<file path="src/rtl/constant_fetch_sequencer_if.sv">
// Program-fetch bus between the constant fetch sequencer and its memory/decode neighbours.
// Signal names match the original flat port list.
interface constant_fetch_sequencer_if;
  logic [7:0]  MemData;
  logic        stall;
  logic        jump_en;
  logic [15:0] JumpAddr;
  logic [15:0] ProgAddr;
  logic        load_lo;
  logic        load_hi;
  logic [7:0]  Instr;
  logic [1:0]  ConstCount;
  logic        instr_valid;
  logic        busy;

  modport master (
    input  MemData, stall, jump_en, JumpAddr,
    output ProgAddr, load_lo, load_hi, Instr, ConstCount, instr_valid, busy
  );

  modport slave (
    output MemData, stall, jump_en, JumpAddr,
    input  ProgAddr, load_lo, load_hi, Instr, ConstCount, instr_valid, busy
  );
endinterface

</file>
<file path="src/rtl/constant_fetch_sequencer.sv">
// Walks program memory: captures an opcode, then strobes the low/high constant
// registers for the 0-2 constant bytes that follow it.
module constant_fetch_sequencer #(
  parameter logic [15:0] RESET_VECTOR = 16'h0000
) (
  input  logic                          clk,
  input  logic                          reset_n,
  constant_fetch_sequencer_if.master    bus
);

  localparam logic [1:0] ST_FETCH_OP = 2'd0;
  localparam logic [1:0] ST_CONST_LO = 2'd1;
  localparam logic [1:0] ST_CONST_HI = 2'd2;

  logic [15:0] r_pc;
  logic [1:0]  r_state;
  logic [7:0]  r_instr;
  logic [1:0]  r_cnt;
  logic        r_valid;

  logic [1:0]  w_decode;
  logic [1:0]  w_state_nxt;
  logic        w_valid_nxt;

  always_comb begin
    case (bus.MemData[7:6])
      2'b01:   w_decode = 2'd1;
      2'b10:   w_decode = 2'd2;
      default: w_decode = 2'd0;
    endcase
  end

  always_comb begin
    w_state_nxt = r_state;
    w_valid_nxt = 1'b0;
    case (r_state)
      ST_FETCH_OP: begin
        if (w_decode != 2'd0) w_state_nxt = ST_CONST_LO;
        else                  w_valid_nxt = 1'b1;
      end
      ST_CONST_LO: begin
        if (r_cnt == 2'd2) begin
          w_state_nxt = ST_CONST_HI;
        end else begin
          w_state_nxt = ST_FETCH_OP;
          w_valid_nxt = 1'b1;
        end
      end
      ST_CONST_HI: begin
        w_state_nxt = ST_FETCH_OP;
        w_valid_nxt = 1'b1;
      end
      default: w_state_nxt = ST_FETCH_OP;
    endcase
  end

  // Jump outranks stall; a stalled edge simply leaves the completing edge for later.
  always_ff @(posedge clk or negedge reset_n) begin
    if (!reset_n) begin
      r_pc    <= RESET_VECTOR;
      r_state <= ST_FETCH_OP;
      r_instr <= 8'h00;
      r_cnt   <= 2'd0;
      r_valid <= 1'b0;
    end else if (bus.jump_en) begin
      r_pc    <= bus.JumpAddr;
      r_state <= ST_FETCH_OP;
      r_valid <= 1'b0;
    end else if (bus.stall) begin
      r_valid <= 1'b0;
    end else begin
      r_pc    <= r_pc + 16'd1;
      r_state <= w_state_nxt;
      r_valid <= w_valid_nxt;
      if (r_state == ST_FETCH_OP) begin
        r_instr <= bus.MemData;
        r_cnt   <= w_decode;
      end
    end
  end

  assign bus.ProgAddr    = r_pc;
  assign bus.load_lo     = (r_state == ST_CONST_LO) && !bus.stall && !bus.jump_en;
  assign bus.load_hi     = (r_state == ST_CONST_HI) && !bus.stall && !bus.jump_en;
  assign bus.Instr       = r_instr;
  assign bus.ConstCount  = r_cnt;
  assign bus.instr_valid = r_valid;
  assign bus.busy        = (r_state != ST_FETCH_OP);

endmodule

</file>
<file path="src/flat_wrapper.sv">
// flat-port wrapper written by rule: the top's interface ports become plain ports
module constant_fetch_sequencer_flat 
#(
  parameter logic [15:0] RESET_VECTOR = 16'h0000
)
  (clk, reset_n, bus_MemData, bus_stall, bus_jump_en, bus_JumpAddr, bus_ProgAddr, bus_load_lo, bus_load_hi, bus_Instr, bus_ConstCount, bus_instr_valid, bus_busy);
  constant_fetch_sequencer_if bus_i ();
  input  logic clk;
  input  logic reset_n;
  input wire logic [$bits(bus_i.MemData)-1:0] bus_MemData;
  input wire logic [$bits(bus_i.stall)-1:0] bus_stall;
  input wire logic [$bits(bus_i.jump_en)-1:0] bus_jump_en;
  input wire logic [$bits(bus_i.JumpAddr)-1:0] bus_JumpAddr;
  output wire logic [$bits(bus_i.ProgAddr)-1:0] bus_ProgAddr;
  output wire logic [$bits(bus_i.load_lo)-1:0] bus_load_lo;
  output wire logic [$bits(bus_i.load_hi)-1:0] bus_load_hi;
  output wire logic [$bits(bus_i.Instr)-1:0] bus_Instr;
  output wire logic [$bits(bus_i.ConstCount)-1:0] bus_ConstCount;
  output wire logic [$bits(bus_i.instr_valid)-1:0] bus_instr_valid;
  output wire logic [$bits(bus_i.busy)-1:0] bus_busy;
  assign bus_i.MemData = bus_MemData;
  assign bus_i.stall = bus_stall;
  assign bus_i.jump_en = bus_jump_en;
  assign bus_i.JumpAddr = bus_JumpAddr;
  assign bus_ProgAddr = bus_i.ProgAddr;
  assign bus_load_lo = bus_i.load_lo;
  assign bus_load_hi = bus_i.load_hi;
  assign bus_Instr = bus_i.Instr;
  assign bus_ConstCount = bus_i.ConstCount;
  assign bus_instr_valid = bus_i.instr_valid;
  assign bus_busy = bus_i.busy;
  constant_fetch_sequencer #(.RESET_VECTOR(RESET_VECTOR)) u_core (.clk(clk), .reset_n(reset_n), .bus(bus_i));
endmodule
</file>
<file path="config.mk">
export PLATFORM = ihp-sg13g2
export DESIGN_NAME = constant_fetch_sequencer_flat
export DESIGN_NICKNAME = d
export VERILOG_FILES = /design/src/rtl/constant_fetch_sequencer_if.sv /design/src/rtl/constant_fetch_sequencer.sv /design/src/flat_wrapper.sv
export SDC_FILE = /design/constraint.sdc
export NUM_CORES = 1
export LEC_CHECK = 0
export CORE_MARGIN = 20
export CORE_UTILIZATION = 66
export CTS_BUF_LIST = sg13g2_buf_16
export DETAILED_ROUTE_END_ITERATION = 8
export DONT_BUFFER_PORTS = 1
export PLACE_DENSITY = 0.86
export SKIP_LAST_GASP = 1
export SYNTH_ARGS = -nofsm -noshare
export SYNTH_HDL_FRONTEND = slang
export SYNTH_SLANG_ARGS = --single-unit
</file>
<file path="constraint.sdc">
create_clock -name clk -period 2.2 [get_ports clk]
set_input_delay 0.22 -clock clk [delete_from_list [all_inputs] [get_ports clk]]
set_output_delay 0.22 -clock clk [all_outputs]
set_load 0.05 [all_outputs]
</file>
-- Yosys cells after proc, flatten, opt, wreduce, memory -nomap -nowiden
Cells that the tools add are included.
- memories kept: 0
- memory bits (read-only): 0
- word-level logic and storage cells: 39
- bits in writable memories: 0
- input port bits: 28
- flip-flop bits (word level): 29
- latch bits: 0
- output and inout port bits: 30
- shift operators: 0
- $mul: 0
- magnitude comparators: 0
- $add $sub $neg: 1
- div/mod/pow operators: 0
- bitwise operators: 2
- eq/ne operators: 7
- reductions and logical operators: 11
- mux-type cells: 13
- operator list (kind ; count):
    $mux W16 ; 2
    $add A16 B1 Y16 const B ; 1
    $mux W2 ; 4
    $pmux W2 S2 ; 2
    $eq A2 B2 Y1 const B ; 3
    $eq A2 B1 Y1 const B ; 2
    $logic_and A1 B1 Y1 ; 4
    $mux W1 ; 4
    $reduce_bool A2 Y1 ; 2
    $ne A3 B2 Y1 const B ; 1
    $pmux W1 S3 ; 1
    $reduce_and A3 Y1 ; 1
    $logic_not A1 Y1 ; 2
    $logic_not A2 Y1 ; 1
    $ne A2 B1 Y1 const B ; 1
    $not A1 Y1 ; 2
    $reduce_and A2 Y1 ; 1

-- Longest topological paths before layout
Gate-level depths: netlist of run 1.
- word-level depth: 7
- depth in mapped cells: 6
- gate-level depth less buffers: 5

-- Worst setup path before layout of run 1
OpenSTA, ideal clock, no wires.
- path type: register to register
- start point: register u_core.r_pc[3] (netlist: u_core.bus.ProgAddr[3])
- end point: register u_core.r_pc[14] (netlist: u_core.bus.ProgAddr[14])
- setup time: 119 ps
- required time: 2081 ps
- period minus slack after synthesis: 1162 ps
- path slack: 1038 ps
- path buffers: 1
- stages on the path, launching flop included: 6
- arrival: 1043 ps
- cells stage by stage: dfrbpq_1 nand3_1 or3_1 buf_4 or4_1 nand3_1
- longest elaborated chain between the ends: 3
- ends and longest elaborated chain (item ; line ; RTL):
    start: declaration ; constant_fetch_sequencer.sv:15 ; logic [15:0] r_pc;
    start signal: assignment ; constant_fetch_sequencer.sv:66 ; r_pc <= bus.JumpAddr;
    start signal: assignment ; constant_fetch_sequencer.sv:72 ; r_pc <= r_pc + 16'd1;
    $add A16 B1 Y16 ; constant_fetch_sequencer.sv:72 ;
    $mux W16 ; constant_fetch_sequencer.sv:69 ; end else if (bus.stall) begin
    $mux W16 ; constant_fetch_sequencer.sv:65 ; end else if (bus.jump_en) begin
Every way passes these cells. The select of a mux whose other input is x is not followed.
A chain may end at the register's enable or synchronous reset.

-- Worst setup path after layout of run 1
- start point: register u_core.r_pc[1] (netlist: u_core.bus.ProgAddr[1])
- end point: register u_core.r_pc[13] (netlist: u_core.bus.ProgAddr[13])
The elaborated chain is that of the path after synthesis.

==> results of run 1 <==
-- cells in the mapped netlist --
cell      instances
a21o_1            1
a21oi_1           1
a221oi_1          1
a22oi_1           2
and2_1            1
and4_1            1
buf_1             2
buf_2             1
buf_4             4
dfrbpq_1         29
inv_1             5
inv_2             1
mux2_1           10
nand2_1          20
nand2b_1          1
nand3_1           7
nand3b_1          2
nand4_1           3
nor2_1            7
nor2b_1           7
nor3_1            5
nor4_1            4
nor4_2            1
o21ai_1          16
or2_2             1
or3_1             1
or4_1             5
xnor2_1           9
xor2_1            2
-- per-layer routing --
metal   track usage [%]  vias to the layer above  part of all wire, %
Metal1                -                      570                    -
Metal2            21.27                      522                   57
Metal3            10.12                       31                   41
Metal4                0                        0                  1.7
Metal5                0                        -                    0
-- flip-flops by register name, summed over array words and instances (netlist names) --
register	flops
u_core.bus.ProgAddr	16
u_core.bus.Instr	8
u_core.bus.ConstCount	2
u_core.r_state	2
u_core.bus.instr_valid	1
-- where the power goes --
group	internal, W	switching [W]
clock	0.000596	0.000199
combinational	0.0000457	0.0000427
sequential	0.000788	0.000149
total	0.00143	0.000390
-- layout make-up --
cell class	count	area (µm²)
clock inverter	3	16.33
fill	138	765.7
multi-input combinational	108	1165
clock buffer	9	408.2
inverter	6	34.47
timing repair buffer	3	21.77
sequential	29	1421
-- critical path: stages, from the launching register on --
cell and delay (ns):
dfrbpq_1 0.35, nand3b_1 0.25, buf_1 0.18, or3_1 0.25
or4_1 0.22, nand3_1 0.05
-- through the flow --
stage,utilization (%),hold WS (ns)
5_1_grt,80.02,0.1317
2_1_floorplan,-,0.3170
4_1_cts,80.02,0.1253
6_report,80.02,0.1251
3_5_place_dp,68.94,0.2935
3_3_place_gp,68.94,0.2915
-- cell families after synthesis --
logic type      share of synthesized area, %
xor+xnor                               5.910
simple gates                           22.97
buf+inv                                4.298
compound gates                         7.519
mux                                    6.716
flops                                  52.59
-- path summary, 6_finish.rpt --
path                                        start                      end
max                        u_core.bus.ProgAddr[1]  u_core.bus.ProgAddr[13]
min                                   bus_jump_en        u_core.r_state[1]
max reg2reg                u_core.bus.ProgAddr[1]  u_core.bus.ProgAddr[13]
min reg2reg                     u_core.r_state[0]        u_core.r_state[1]
max in group asynchronous                 reset_n  u_core.bus.ProgAddr[14]
min in group asynchronous                 reset_n      u_core.bus.Instr[2]
==> results.toml, run 1 <==
[outcome]
run_status = "complete, no violations"

[critical_path]
required_ns = 2.24
ff2ff_setup_slack_ns = 0.77
crit_path_end_kind = "flip-flop"
reg2reg_depth = 5
crit_fanout = 7
crit_arrival_ns = 1.47
crit_type = "reg -> reg"
start_kind = "flip-flop"

[floorplan]
ios = 58
core-area_um2 = 3832
die_area_um2 = 10810
die_w_um = 104.0
taps = 0
start_util_pct = 70.50
die_h_um = 104.0
rows = 16

[clock_network]
cts_resized = 0
clock-sinks = 29
cts_tree = "built"
postCtsSetupBuffers = 0
worstSkewPairLatency_ns = 0.16
cts_buffer_depth = 2
cts_hold_buf = 0
htreeDepth = 3
clockRootBuffer = "buf_16"
cts_buffers = 9
clk_pin_slew_ns = 0.02

[synth]
synth_area_leaders = "dfrbpq_1 (53%), mux2_1 (6.7%), nand2_1 (5.4%)"
synth-seq-cells = 29
ys_types = 29
syn_inst = 150
avgSynthCellArea_um2 = 18.01
yosys.area.top_type = "dfrbpq_1"
seq_area_frac_synth_pct = 52.59
synth_area_um2 = 2702
syn-num-nets = 178
synth_top_cell_area_share_pct = 52.59
ys_warn_count = 1

[pwr]
total_power_w = 0.001820
power-per-cell-area_nw_per_um2 = 593.5
total_leakage_power_nw = 73.91
irDropWorstVdd_mv = 7.282

[timing]
final_hold_viol_count = 0
drv_fanout = 0
period_needed_ns = 1.430
finalMaxSlewViolations = 0
fmax_mhz = 699.3
relSlewSlack_pct = 71.81
fin_skew_ns = 0.003163
post-route-period-util_pct = 65.00
rsz0062_at_grt = "no"
tightest_slew_ns = 0.7068
setup_viol = 0
setup_tns_ns = 0
setup_ws_ns = 0.7699

[layout]
nNetsFinal = 185
area_growth_syn_to_layout_pct = 13.50
layout_commonest_cell = "dfrbpq_1"
num_antenna_cells = 0
layout_common_cells = "dfrbpq_1 (29), nand2_1 (20), o21ai_1 (16), mux2_1 (10)"
drive_above_1_share_pct = 7.595
stdcell_count = 158
final_area_um2 = 3066

[detailed_routing]
firstDrtPassIters = 4
metal4_length_um = 98
viasPerCell = 7.108
drt_iter0_markers = 65
wl_metal3_um = 2300
avgRoutedWirePerCell_um = 35.57
drt-total-wl_um = 5620
post-route-drc-count = 0
vias = 1123
wl_metal2_um = 3221
ant_nets = 0

[grt]
gr-total-overflow = 0
antenna_found_initial = 0
grt_max_degree = 41
grt.total_usage_pct = 7.461
grt_pass1_vias = 1098
grt_pass1_wl_um = 8373

[run]
cap_violations = 0

[min_path]
min_path_cells = 1
min_path_type = "in -> reg"

[placed_design]
portBuffers = 0
dpl.cell_count = 146
placed_cell_area_um2 = 2642
hpwlAfterDp_um = 3966
gp_congestion = 0.5338
place_worst_setup_slack_ns = 0.7969
Note: power is estimated with default switching activity, not from simulation.
==> inputs of run 2 (changes only) <==
--- a/config.mk
+++ b/config.mk
@@ -6,11 +6,11 @@
 export NUM_CORES = 1
 export LEC_CHECK = 0
 export CORE_MARGIN = 20
-export CORE_UTILIZATION = 66
+export CORE_UTILIZATION = 55
 export CTS_BUF_LIST = sg13g2_buf_16
 export DETAILED_ROUTE_END_ITERATION = 8
 export DONT_BUFFER_PORTS = 1
-export PLACE_DENSITY = 0.86
+export PLACE_DENSITY = 0.76
 export SKIP_LAST_GASP = 1
 export SYNTH_ARGS = -nofsm -noshare
 export SYNTH_HDL_FRONTEND = slang
==> constraint.sdc (replaced) <==
create_clock -name clk -period 1.2 [get_ports clk]
set_input_delay 0.12 -clock clk [delete_from_list [all_inputs] [get_ports clk]]
set_output_delay 0.12 -clock clk [all_outputs]
set_load 0.05 [all_outputs]
==> run 2 against run 1 <==
Clock power is 84% higher. Design area is 5.2% higher. Critical path depth stayed put.
==> results.toml, run 2 (synthesis results as in run 1) <==
[layout]
drive_above_1_share_pct = 6.667
largest_reg_flops = 16
nNetsFinal = 207
layout_commonest_cell = "dfrbpq_1"
layout_common_cells = "dfrbpq_1 (29), buf_1 (25), nand2_1 (20), o21ai_1 (16), mux2_1 (10)"
area_growth_syn_to_layout_pct = 19.41
stdcell_count = 180
final_area_um2 = 3226
num_antenna_cells = 0

[timing]
drv_fanout = 0
setup_viol = 0
rsz0062_at_grt = "no"
setup_tns_ns = 0
final_hold_viol_count = 0
setup_ws_ns = 0.1208
fmax_mhz = 926.6
relSlewSlack_pct = 88.85
period_needed_ns = 1.079
tightest_slew_ns = 0.2796
post-route-period-util_pct = 89.93
fin_skew_ns = 0.001292
finalMaxSlewViolations = 0

[detailed_routing]
vias = 1157
drt-total-wl_um = 5272
wl_metal3_um = 2358
post-route-drc-count = 0
ant_nets = 0
drt_iter0_markers = 65
viasPerCell = 6.428
wl_metal2_um = 2819
firstDrtPassIters = 4
metal4_length_um = 94
avgRoutedWirePerCell_um = 29.29

[placed_design]
placed_cell_area_um2 = 2801
portBuffers = 0
hpwlAfterDp_um = 4021
dpl.cell_count = 168
gp_congestion = 0.5608
place_worst_setup_slack_ns = 0.1351

[critical_path]
max_stage_delay_ns = 0.23
crit_arrival_ns = 1.11
start_kind = "flip-flop"
required_ns = 1.23
cp.buffers_inverters = 2
critical_path.startpoint = "u_core.r_state[0]"
crit_path_end_kind = "flip-flop"
crit_fanout = 8
crit_type = "reg -> reg"
crit_chain = "nor2_1 -> inv_1 -> nor2_1 -> buf_1 -> mux2_1"
crit_top_cell = "nor2_1"
r2r-start = "u_core.r_state[0]"
crit_path_top_delay_cell = "buf_1"
path_delay_family = "buffers and inverters"

[floorplan]
die_area_um2 = 12120
die_w_um = 110.1
rows = 17
taps = 0
start_util_pct = 60.41
die_h_um = 110.1
core-area_um2 = 4473
ios = 58

[pwr]
irDropWorstVdd_mv = 7.012
power-per-cell-area_nw_per_um2 = 1038
total_leakage_power_nw = 104.0

[grt]
grt_max_degree = 41
gr-total-overflow = 0
antenna_found_initial = 0
grt.total_usage_pct = 6.060
grt_pass1_wl_um = 7948
grt_pass1_vias = 1164

[clock_network]
postCtsSetupBuffers = 0
cts_hold_buf = 0
clockRootBuffer = "buf_16"
cts_tree = "built"
clock-sinks = 29
clk_pin_slew_ns = 0.02
worstSkewPairLatency_ns = 0.15
htreeDepth = 3
cts_buffers = 9
cts_buffer_depth = 2
cts_resized = 0

[outcome]
run_status = "complete, no violations"

[min_path]
min_path_type = "in -> reg"
hp-start = "bus_jump_en"

[run]
cap_violations = 0
run 2: through the flow:
step | total power, W | hold slack [ns] | utilization [%]
floorplan | 0.001835 | 0.2170 | -
global placement | 0.001893 | 0.1968 | 62.64
detailed placement | 0.001902 | 0.1960 | 62.64
CTS | 0.003369 | 0.03073 | 72.13
global route | 0.003430 | 0.03511 | 72.13
finish | 0.003348 | 0.02415 | 72.13
run 2: worst paths after layout:
path                            cells past startpoint                  endpoint  slack (ns)
worst max-delay path                                5       u_core.bus.Instr[3]        0.12
worst min-delay path                                1         u_core.r_state[1]        0.02
worst max register to register                      5       u_core.bus.Instr[3]        0.12
worst min register to register                      2  u_core.bus.ConstCount[1]        0.36
max in group asynchronous                           0   u_core.bus.ProgAddr[15]        1.11
min in group asynchronous                           0       u_core.bus.Instr[5]        0.06
run 2: power by group:
part           switching, W  internal, W  total [W]
logic              0.000187     0.000103   0.000289
registers          0.000160      0.00144    0.00160
clock network      0.000362      0.00109    0.00146
run 2: layer usage:
| metal | GRT usage [%] | share of wire (%) |
|---|---|---|
| Metal2 | 15.71 | 53 |
| Metal5 | 0 | 0 |
| Metal3 | 9.306 | 45 |
| Metal4 | 0.03928 | 1.8 |
run 2: cell type report:
cell class / count / area (µm²)
sequential: 29 / 1421
fill: 188 / 1246
multi-input combinational: 108 / 1165
clock buffer: 9 / 408.2
timing repair buffer: 25 / 181.4
inverter: 6 / 34.47
clock inverter: 3 / 16.33
==> inputs of run 3 (changes only) <==
--- a/config.mk
+++ b/config.mk
@@ -10,6 +10,7 @@
 export CTS_BUF_LIST = sg13g2_buf_16
 export DETAILED_ROUTE_END_ITERATION = 8
 export DONT_BUFFER_PORTS = 1
+export HOLD_SLACK_MARGIN = 0.15
 export PLACE_DENSITY = 0.76
 export SKIP_LAST_GASP = 1
 export SYNTH_ARGS = -nofsm -noshare
==> run 3 against run 2 <==
The run now ends with negative setup slack unresolved. Register-to-register slack got worse by 0.12 ns. Design area up 25%. Combinational power rose by 52%. Power grew 6.0%. Via count grew 42%. Utilization rose by 18 points. Final cell count rose by 31%. Clock power rose by 3%. Fmax is 10% lower. Critical endpoint is now u_core.bus.ProgAddr[8]. Largest cell class unchanged.
==> results.toml, run 3 (synthesis results as in run 1) <==
[outcome]
run_status = "complete, but fails checks"
failed_checks = "negative setup slack"

[min_path]
min_path_type = "in -> reg"
min_path_cells = 3

[pwr]
total_power_w = 0.003551
total_leakage_power_nw = 74.50
irDropWorstVdd_mv = 18.25
power-per-cell-area_nw_per_um2 = 878.4

[timing]
post-route-period-util_pct = 100.3
final_hold_viol_count = 0
drv_fanout = 0
setup_ws_ns = -0.004076
relSlewSlack_pct = 88.32
finalMaxSlewViolations = 0
fin_skew_ns = 0.002750
fmax_mhz = 830.5
tightest_slew_ns = 0.2929
period_needed_ns = 1.204
setup_viol = 1

[placed_design]
dpl.cell_count = 168
gp_congestion = 0.5608
portBuffers = 0
place_worst_setup_slack_ns = 0.1351
placed_cell_area_um2 = 2801
hpwlAfterDp_um = 4021

[critical_path]
max_stage_delay_ns = 0.20
crit_chain = "nand3b_1 -> buf_1 -> nor4_2 -> xnor2_1 -> o21ai_1"
reg2reg_depth = 5
cp.buffers_inverters = 1
crit_path_top_delay_cell = "dfrbpq_1"
required_ns = 1.21
crit_fanout = 4
path_delay_family = "simple AND/OR/NAND/NOR gates"
crit_type = "reg -> reg"
start_kind = "flip-flop"
crit_arrival_ns = 1.21
cp.depth = 5
crit_path_end_kind = "flip-flop"

[layout]
fin_util_pct = 90.39
layout_commonest_cell = "dlygate4sd3_1"
layout_common_cells = "dlygate4sd3_1 (44), buf_1 (33), dfrbpq_1 (28), nand2_1 (20), o21ai_1 (16)"
area_growth_syn_to_layout_pct = 49.63
nNetsFinal = 262
final_area_um2 = 4042
stdcell_count = 235
largest_reg_flops = 16
drive_above_1_share_pct = 7.234
num_antenna_cells = 0

[floorplan]
die_area_um2 = 12120
start_util_pct = 60.41
taps = 0
rows = 17
core-area_um2 = 4473
die_w_um = 110.1
die_h_um = 110.1
ios = 58

[detailed_routing]
wl_metal3_um = 3243
ant_nets = 0
viasPerCell = 7.000
drt-total-wl_um = 8277
top_layer = "Metal5"
vias = 1645
post-route-drc-count = 0
drt_iter0_markers = 162
metal4_length_um = 753
avgRoutedWirePerCell_um = 35.22
firstDrtPassIters = 4
wl_metal2_um = 4262

[clock_network]
htreeDepth = 3
cts_buffer_depth = 2
clockRootBuffer = "buf_16"
clock-sinks = 29
cts_buffers = 9
cts_tree = "built"
clk_pin_slew_ns = 0.02
worstSkewPairLatency_ns = 0.16

[run]
cap_violations = 0

[grt]
grt.total_usage_pct = 8.972
gr-total-overflow = 0
grt_pass1_vias = 1502
grt_pass1_wl_um = 11510
grt_max_degree = 30
antenna_found_initial = 0
[run 3: cell types whose count changed in the layout (fill, tap and decap cells not counted)]
cell | before | now
dlygate4sd3_1 | 0 | 44
buf_1 | 25 | 33
buf_2 | 0 | 3
dfrbpq_1 | 29 | 28
dfrbpq_2 | 0 | 1
nor4_1 | 4 | 3
nor4_2 | 1 | 2
[run 3: per-stage QoR]
| stage | TNS, ns | hold slack [ns] |
|---|---|---|
| after floorplan | 0 | 0.2170 |
| after detailed placement | 0 | 0.1960 |
| final | -0.004076 | 0.1544 |
| after CTS | 0 | 0.1548 |
| after global placement | 0 | 0.1968 |
| after global routing | -0.03853 | 0.1517 |
[run 3: cell type report]
| class | instances | area [µm²] |
|---|---|---|
| Inverter | 6 | 34.47 |
| Sequential cell | 29 | 1422 |
| Timing Repair Buffer | 80 | 985.2 |
| Clock buffer | 9 | 408.2 |
| Multi-Input combinational cell | 108 | 1176 |
| Fill cell | 110 | 430.0 |
| Clock inverter | 3 | 16.33 |
[run 3: worst reg2reg max path, stage by stage (launching register included)]
cell and delay [ns]:
dfrbpq_1 0.20, nand3b_1 0.16, buf_1 0.16, nor4_2 0.21, xnor2_1 0.16, o21ai_1 0.17
[run 3: final timing paths]
kind | start | endpoint | slack [ns]
worst max register to register | u_core.bus.ProgAddr[0] | u_core.bus.ProgAddr[8] | -0.004
max in group asynchronous | reset_n | u_core.bus.Instr[4] | 0.33
worst min-delay path | bus_jump_en | u_core.bus.ProgAddr[11] | 0.15
worst max-delay path | u_core.bus.ProgAddr[0] | u_core.bus.ProgAddr[8] | -0.004
worst min register to register | u_core.bus.ConstCount[1] | u_core.bus.ConstCount[1] | 0.36
min in group asynchronous | reset_n | u_core.bus.ConstCount[0] | 0.81
[run 3: layer usage]
layer	up-vias	track usage [%]
Metal2	820	24.63
Metal4	3	0.5499
Metal1	715	-
Metal5	-	0
Metal3	107	12.38
[run 3: where the power goes]
part | total, W | switching [W] | internal, W
sequential | 0.00162 | 0.000173 | 0.00144
combinational | 0.000439 | 0.000250 | 0.000189
clock | 0.00150 | 0.000401 | 0.00109
total | 0.00355 | 0.000824 | 0.00273
[run 3: repair_timing]
item / 4_1_cts / 5_1_grt
resized for setup: 0 / 4
setup buffers: 0 / 4
endpoints found under the hold margin: 58 / 1
setup endpoints to repair: 0 / 10
hold buffers: 43 / 2
